$ cat config.mk
export PLATFORM = ihp-sg13g2
export DESIGN_NAME = regfile_mp_flat
export DESIGN_NICKNAME = d
export VERILOG_FILES = /design/src/rtl/regfile_mp_if.sv /design/src/rtl/regfile_mp.sv /design/src/flat_wrapper.sv
export SDC_FILE = /design/constraint.sdc
export NUM_CORES = 2
export LEC_CHECK = 0
export ABC_CLOCK_PERIOD_IN_PS = 26200
export BUFFER_PORTS_ARGS = -buffer_cell sg13g2_buf_1
export CAP_MARGIN = 20
export CORE_MARGIN = 20
export CORE_UTILIZATION = 52
export CTS_CLUSTER_DIAMETER = 40
export DETAILED_ROUTE_END_ITERATION = 7
export PLACE_DENSITY = 0.71
export SKIP_CTS_REPAIR_TIMING = 1
export SYNTH_ARGS = -nofsm -noshare
export SYNTH_HDL_FRONTEND = slang
export SYNTH_SLANG_ARGS = --single-unit
$ cat constraint.sdc
create_clock -name clk -period 26.2 [get_ports clk]
set_input_delay 1.31 -clock clk [delete_from_list [all_inputs] [get_ports clk]]
set_output_delay 1.31 -clock clk [all_outputs]
set_load 0.05 [all_outputs]
$ cat src/rtl/regfile_mp_if.sv
// regfile_mp_if: bundle of read, write and reservation signals for regfile_mp.
//   master : drives read addresses/enable, both write ports and the reservation
//            port; observes read data, read busy bits and busy count.
//   slave  : the register file side of the same signals.
interface regfile_mp_if #(
  parameter int DATA_W = 32,
  parameter int ADDR_W = 5,
  parameter int NUM_RD = 2
);
  logic                     rd_en;
  logic [NUM_RD*ADDR_W-1:0] rd_addr;
  logic [NUM_RD*DATA_W-1:0] rd_data;
  logic [NUM_RD-1:0]        rd_busy;
  logic                     wr0_en;
  logic [ADDR_W-1:0]        wr0_addr;
  logic [DATA_W-1:0]        wr0_data;
  logic                     wr1_en;
  logic [ADDR_W-1:0]        wr1_addr;
  logic [DATA_W-1:0]        wr1_data;
  logic                     rsv_en;
  logic [ADDR_W-1:0]        rsv_addr;
  logic [ADDR_W:0]          busy_cnt;

  modport master (
    output rd_en, rd_addr, wr0_en, wr0_addr, wr0_data,
           wr1_en, wr1_addr, wr1_data, rsv_en, rsv_addr,
    input  rd_data, rd_busy, busy_cnt
  );

  modport slave (
    input  rd_en, rd_addr, wr0_en, wr0_addr, wr0_data,
           wr1_en, wr1_addr, wr1_data, rsv_en, rsv_addr,
    output rd_data, rd_busy, busy_cnt
  );
endinterface

$ cat src/rtl/regfile_mp.sv
// regfile_mp: multi-port register file with per-register busy scoreboard.
//   clk   : clock, all state changes on the rising edge
//   reset : asynchronous active-high reset, clears contents, busy bits, outputs
//   bus   : regfile_mp_if slave -- NUM_RD registered read ports (rd_en gated),
//           ALU write port wr0, load write port wr1 (wr1 wins on a collision),
//           reservation port rsv (sets busy), registered busy_cnt.
module regfile_mp #(
  parameter int DATA_W   = 32,
  parameter int ADDR_W   = 5,
  parameter int NUM_RD   = 2,
  parameter int ZERO_REG = 1,
  parameter int BYPASS   = 1
) (
  input logic          clk,
  input logic          reset,
  regfile_mp_if.slave  bus
);
  localparam int DEPTH = 1 << ADDR_W;
  localparam int CNT_W = ADDR_W + 1;

  logic [DATA_W-1:0]        mem [DEPTH];
  logic [DEPTH-1:0]         busy;
  logic [DEPTH-1:0]         busy_nxt;
  logic [DEPTH-1:0]         clr;
  logic [DEPTH-1:0]         set;
  logic                     wr0_ok;
  logic                     wr1_ok;
  logic                     rsv_ok;
  logic                     inc;
  logic                     dec0;
  logic                     dec1;
  logic [CNT_W-1:0]         cnt;
  logic [CNT_W-1:0]         cnt_nxt;
  logic [ADDR_W-1:0]        ra;
  logic [DATA_W-1:0]        rv;
  logic [NUM_RD*DATA_W-1:0] rd_data_nxt;
  logic [NUM_RD*DATA_W-1:0] rd_data_q;
  logic [NUM_RD-1:0]        rd_busy_nxt;
  logic [NUM_RD-1:0]        rd_busy_q;

  // True when the address is the hardwired-zero register.
  function automatic logic is_zero(input logic [ADDR_W-1:0] a);
    return (ZERO_REG != 0) && (a == {ADDR_W{1'b0}});
  endfunction

  // Register 0 swallows writes and reservations when hardwired.
  assign wr0_ok = bus.wr0_en & ~is_zero(bus.wr0_addr);
  assign wr1_ok = bus.wr1_en & ~is_zero(bus.wr1_addr);
  assign rsv_ok = bus.rsv_en & ~is_zero(bus.rsv_addr);

  // Per-address clear/set decode; a reservation overrides a same-edge writeback.
  always_comb begin
    clr = {DEPTH{1'b0}};
    set = {DEPTH{1'b0}};
    for (int a = 0; a < DEPTH; a++) begin
      clr[a] = (wr0_ok && (bus.wr0_addr == ADDR_W'(a))) ||
               (wr1_ok && (bus.wr1_addr == ADDR_W'(a)));
      set[a] = rsv_ok && (bus.rsv_addr == ADDR_W'(a));
    end
    busy_nxt = (busy & ~clr) | set;
  end

  // Incremental busy count: one possible rise, up to two distinct falls.
  // A fall is suppressed when the same edge re-reserves the address, and wr1
  // does not count again when it hits the same address as wr0.
  always_comb begin
    inc     = rsv_ok & ~busy[bus.rsv_addr];
    dec0    = wr0_ok & busy[bus.wr0_addr] & ~set[bus.wr0_addr];
    dec1    = wr1_ok & busy[bus.wr1_addr] & ~set[bus.wr1_addr] &
              ~(wr0_ok && (bus.wr0_addr == bus.wr1_addr));
    cnt_nxt = cnt + CNT_W'(inc) - CNT_W'(dec0) - CNT_W'(dec1);
  end

  // Read-port next values; bypass picks wr1 before wr0 to match storage order.
  always_comb begin
    rd_data_nxt = {(NUM_RD*DATA_W){1'b0}};
    rd_busy_nxt = {NUM_RD{1'b0}};
    ra          = {ADDR_W{1'b0}};
    rv          = {DATA_W{1'b0}};
    for (int p = 0; p < NUM_RD; p++) begin
      ra = bus.rd_addr[p*ADDR_W +: ADDR_W];
      if (is_zero(ra)) begin
        rv = {DATA_W{1'b0}};
      end else if ((BYPASS != 0) && wr1_ok && (bus.wr1_addr == ra)) begin
        rv = bus.wr1_data;
      end else if ((BYPASS != 0) && wr0_ok && (bus.wr0_addr == ra)) begin
        rv = bus.wr0_data;
      end else begin
        rv = mem[ra];
      end
      rd_data_nxt[p*DATA_W +: DATA_W] = rv;
      rd_busy_nxt[p]                  = busy_nxt[ra];
    end
  end

  // Storage array; wr1 is assigned last so it wins on a shared address.
  always_ff @(posedge clk or posedge reset) begin
    if (reset) begin
      for (int a = 0; a < DEPTH; a++) begin
        mem[a] <= {DATA_W{1'b0}};
      end
    end else begin
      if (wr0_ok) begin
        mem[bus.wr0_addr] <= bus.wr0_data;
      end
      if (wr1_ok) begin
        mem[bus.wr1_addr] <= bus.wr1_data;
      end
    end
  end

  // Busy bits, busy count and registered read outputs.
  always_ff @(posedge clk or posedge reset) begin
    if (reset) begin
      busy      <= {DEPTH{1'b0}};
      cnt       <= {CNT_W{1'b0}};
      rd_data_q <= {(NUM_RD*DATA_W){1'b0}};
      rd_busy_q <= {NUM_RD{1'b0}};
    end else begin
      busy <= busy_nxt;
      cnt  <= cnt_nxt;
      if (bus.rd_en) begin
        rd_data_q <= rd_data_nxt;
        rd_busy_q <= rd_busy_nxt;
      end
    end
  end

  assign bus.rd_data  = rd_data_q;
  assign bus.rd_busy  = rd_busy_q;
  assign bus.busy_cnt = cnt;
endmodule
$ cat src/flat_wrapper.sv
// flat-port wrapper written by rule: the top's interface ports become plain ports
module regfile_mp_flat 
#(
  parameter int DATA_W   = 32,
  parameter int ADDR_W   = 5,
  parameter int NUM_RD   = 2,
  parameter int ZERO_REG = 1,
  parameter int BYPASS   = 1
)
  (clk, reset, bus_rd_en, bus_rd_addr, bus_wr0_en, bus_wr0_addr, bus_wr0_data, bus_wr1_en, bus_wr1_addr, bus_wr1_data, bus_rsv_en, bus_rsv_addr, bus_rd_data, bus_rd_busy, bus_busy_cnt);
  regfile_mp_if #(.DATA_W(DATA_W), .ADDR_W(ADDR_W), .NUM_RD(NUM_RD)) bus_i ();
  input logic clk;
  input logic reset;
  input wire logic [$bits(bus_i.rd_en)-1:0] bus_rd_en;
  input wire logic [$bits(bus_i.rd_addr)-1:0] bus_rd_addr;
  input wire logic [$bits(bus_i.wr0_en)-1:0] bus_wr0_en;
  input wire logic [$bits(bus_i.wr0_addr)-1:0] bus_wr0_addr;
  input wire logic [$bits(bus_i.wr0_data)-1:0] bus_wr0_data;
  input wire logic [$bits(bus_i.wr1_en)-1:0] bus_wr1_en;
  input wire logic [$bits(bus_i.wr1_addr)-1:0] bus_wr1_addr;
  input wire logic [$bits(bus_i.wr1_data)-1:0] bus_wr1_data;
  input wire logic [$bits(bus_i.rsv_en)-1:0] bus_rsv_en;
  input wire logic [$bits(bus_i.rsv_addr)-1:0] bus_rsv_addr;
  output wire logic [$bits(bus_i.rd_data)-1:0] bus_rd_data;
  output wire logic [$bits(bus_i.rd_busy)-1:0] bus_rd_busy;
  output wire logic [$bits(bus_i.busy_cnt)-1:0] bus_busy_cnt;
  assign bus_i.rd_en = bus_rd_en;
  assign bus_i.rd_addr = bus_rd_addr;
  assign bus_i.wr0_en = bus_wr0_en;
  assign bus_i.wr0_addr = bus_wr0_addr;
  assign bus_i.wr0_data = bus_wr0_data;
  assign bus_i.wr1_en = bus_wr1_en;
  assign bus_i.wr1_addr = bus_wr1_addr;
  assign bus_i.wr1_data = bus_wr1_data;
  assign bus_i.rsv_en = bus_rsv_en;
  assign bus_i.rsv_addr = bus_rsv_addr;
  assign bus_rd_data = bus_i.rd_data;
  assign bus_rd_busy = bus_i.rd_busy;
  assign bus_busy_cnt = bus_i.busy_cnt;
  regfile_mp #(.DATA_W(DATA_W), .ADDR_W(ADDR_W), .NUM_RD(NUM_RD), .ZERO_REG(ZERO_REG), .BYPASS(BYPASS)) u_core (.clk(clk), .reset(reset), .bus(bus_i));
endmodule
==> impl_results.md <==
- Post-DR vias/cell: 7.83
- Root Driver: buf_16
- Initial antenna violation count: 1
- Drt initial violations: 5708
- Syn_area_per_cell: 18.2 um^2
- End of the worst register-to-register path: u_core.bus.busy_cnt[5]
- Routed Antenna Nets: 0
- Vias in the first global route: 60.9k
- Final Hold Vio Count: 0
- RSZ-0062 raised after global routing: no
- Psw: 1500 uW
- LEAKAGE: 7.52 uW
- Row count: 132
- Cell count of the worst hold path: 2
- Max incr delay on CP: 0.41 ns
- Max-slew headroom: 33.4%
- Fmax: 222 MHz
- Worst-path clk slew: 0.02 ns
- Wire per inst: 46.1 um
- Most frequent cells in the layout: buf_1 (1455), dfrbpq_1 (1095), a21oi_1 (926), o21ai_1 (768), mux2_1 (699)
- Slowest-stage cell, CP: buf_1
- Max Root-Sink Buffers: 4
- Status: finished with violations
- Synth area leaders: dfrbpq_1 (41%), mux4_1 (17%), mux2_1 (9.6%), a21oi_1 (6.4%), o21ai_1 (5.3%)
- Area Growth Syn to Fin: 14.4%
- Clock Sinks: 1095
- Worst Tran Pin Value: 1.67 ns
- Total Nets Final: 8073
- Worst setup startpoint: bus_rd_addr[0]
- Grt ovf: 0
- IO Count: 167
- Critical path capture point type: flip-flop
- Worst path required time: 26.51 ns
- PnR Total Power: 6980 uW
- Total GRT Usage: 15.8%
- ANT cells: 0
- Top Metal Used: Metal5
- H-tree lvl count: 6
- Total routed wirelength: 376000 um
- Switching Share: 21.5%
- Hold Path Class: reg -> reg
- Post-synth net total: 7325
- Top cell type's share of synthesized area: 40.8%
- Most used DFF post-synth: dfrbpq_1
- Share of layout cells above drive strength 1: 5.61%
- Crit path DAT: 4.82 ns
- Die Footprint: 295000 um^2
- Final Critical Period: 4.51 ns
- Worst flop-to-flop path startpoint: u_core.busy[19]
- DR WL Metal4: 30600 um
- Die H: 543 um
- Worst skew pair latency: 0.44 ns
- Sequential share of power: 43.6%
- DR DRC count: 0
- Count of buffers from port buffering: 166
- Combinational Power Share: 15.8%
- Final setup fails: 0
- Commonest non-fill, non-tap cell in the layout: buf_1
- Die width: 543 um
- TNS Setup: 0 ns
- Largest area contributor in the netlist: dfrbpq_1
- Yosys reg bits: 1095
- Gp weighted congestion: 0.557
- Total CTS buffers: 316
- Routed Metal2 length: 162000 um
- Failing checks: fanout limit
- Clock power frac: 40.6%
- Clock Skew: 0.0132 ns
- Drt first pass iters: 6
- Max-fanout violation count: 1
- Pins Over Slew Limit: 0
- Hold Path End: u_core.bus.rd_data[40]
- Critical path launch point type: input port
- Synth unique cells: 37
- WL Metal3: 178000 um
- CP Class: in -> reg
- Most used cell, CP: buf_1
- Final worst-path cycle share: 17.2%
- Crit Path Max Fanout: 8
- TritonCTS clock tree: done
- Max Cap Violations: 0
- Crit path cell chain: buf_1, buf_1, buf_1, buf_1, buf_1, buf_1, buf_1, buf_1, mux4_1, mux4_1, nand2b_1, o21ai_1, o21ai_1, o21ai_1, o21ai_1
- First-pass GRT wire length: 532000 um
- Reg2Reg Depth: 9
- Seq/Total Area, Yosys: 40.8%
- Synthesized area: 132000 um^2
- Reg-to-reg slack, setup: 24.33 ns
- Pwr dens: 46.3 nW/um^2
- Synth Instances: 7230
- DP HPWL: 282000 um
- Routed vias: 63.7k
- CORE AREA: 251000 um^2
- Initial Util: 52.5%
- Pin count of the biggest net entering global routing: 17
- Hold path start: u_core.bus.rd_data[40]
- Synth warn: 1
- Tap cells: 0
- Worst VDD drop: 1.62 mV
- Internal power: 5470 uW
metal layers:
metal   vias up  track usage [%]
Metal5        -            0.519
Metal4      213             1.51
Metal3     3701             27.1
Metal2    31000             34.8
Metal1    28800                -
synth_stat cells, types with 12 or more instances:
cell and count:
buf_8 28, nor3_1 35, xor2_1 17, inv_1 78, nand3_1 55, xnor2_1 23, buf_1 611, buf_2 313
mux2_1 699, nand2b_1 221, nor2b_1 674, a22oi_1 79, and2_1 45, nand2_1 562, mux4_1 599, o21ai_1 768
dfrbpq_1 1095, nor2_1 250, buf_4 73, a21oi_1 926, nand4_1 12
logic make-up after synthesis:
group / share of synthesized area (%)
AND/OR/NAND/NOR: 12.2
buffers and inverters: 7.16
AO/OA/AOI/OAI: 12.4
flip-flops: 40.8
multiplexers: 27.0
XOR/XNOR: 0.441
power by group through the flow:
stage                     clock network (uW)  logic (uW)  registers (uW)
after floorplan                            0         841            3170
after detailed placement                   0        1060            3040
after global placement                     0        1040            3030
after global routing                    2890        1170            3070
final                                   2830        1100            3050
after CTS                               2810        1080            3030
how the worst max path moves through the flow:
stage	end	slack, ns	cells after the start
CTS	u_core.bus.rd_data[21]	21.90	15
detailed placement	u_core.bus.rd_data[20]	21.41	15
finish	u_core.bus.rd_data[21]	21.69	15
floorplan	u_core.bus.busy_cnt[0]	6.36	1
global placement	u_core.bus.rd_data[21]	21.49	15
global route	u_core.bus.rd_data[20]	21.75	15
layout make-up:
type                            instances  area (um^2)
Clock buffer                          383        16700
Inverter                               78          425
Fill cell                           11900       100000
Sequential cell                      1095        53600
Clock inverter                        103          713
Timing Repair Buffer                 1455        10600
Multi-Input combinational cell       5032        68600
stage by stage:
step	worst slack [ns]	area, um^2	hold WS (ns)	util [%]	cells
floorplan	6.36	132000	0.320	-	7230
global placement	21.49	133000	0.272	53.1	7660
detailed placement	21.41	133000	0.279	53.1	7660
CTS	21.90	151000	0.286	60.1	8146
global route	21.75	151000	0.295	60.1	8146
finish	21.69	151000	0.284	60.1	8146
registers in the layout, indices dropped and copies added (netlist names):
name and cells:
u_core.bus.rd_data 64, u_core.bus.busy_cnt 6, u_core.busy 31, u_core.bus.rd_busy 2, u_core.mem 992
critical path, delay by kind of cell:
kind	cells	cell delay, ns
buffers and inverters	8	2.43
multiplexers	2	0.53
AO/OA/AOI/OAI	4	0.43
AND/OR/NAND/NOR	1	0.10
Power figures use the tool's default switching activity.
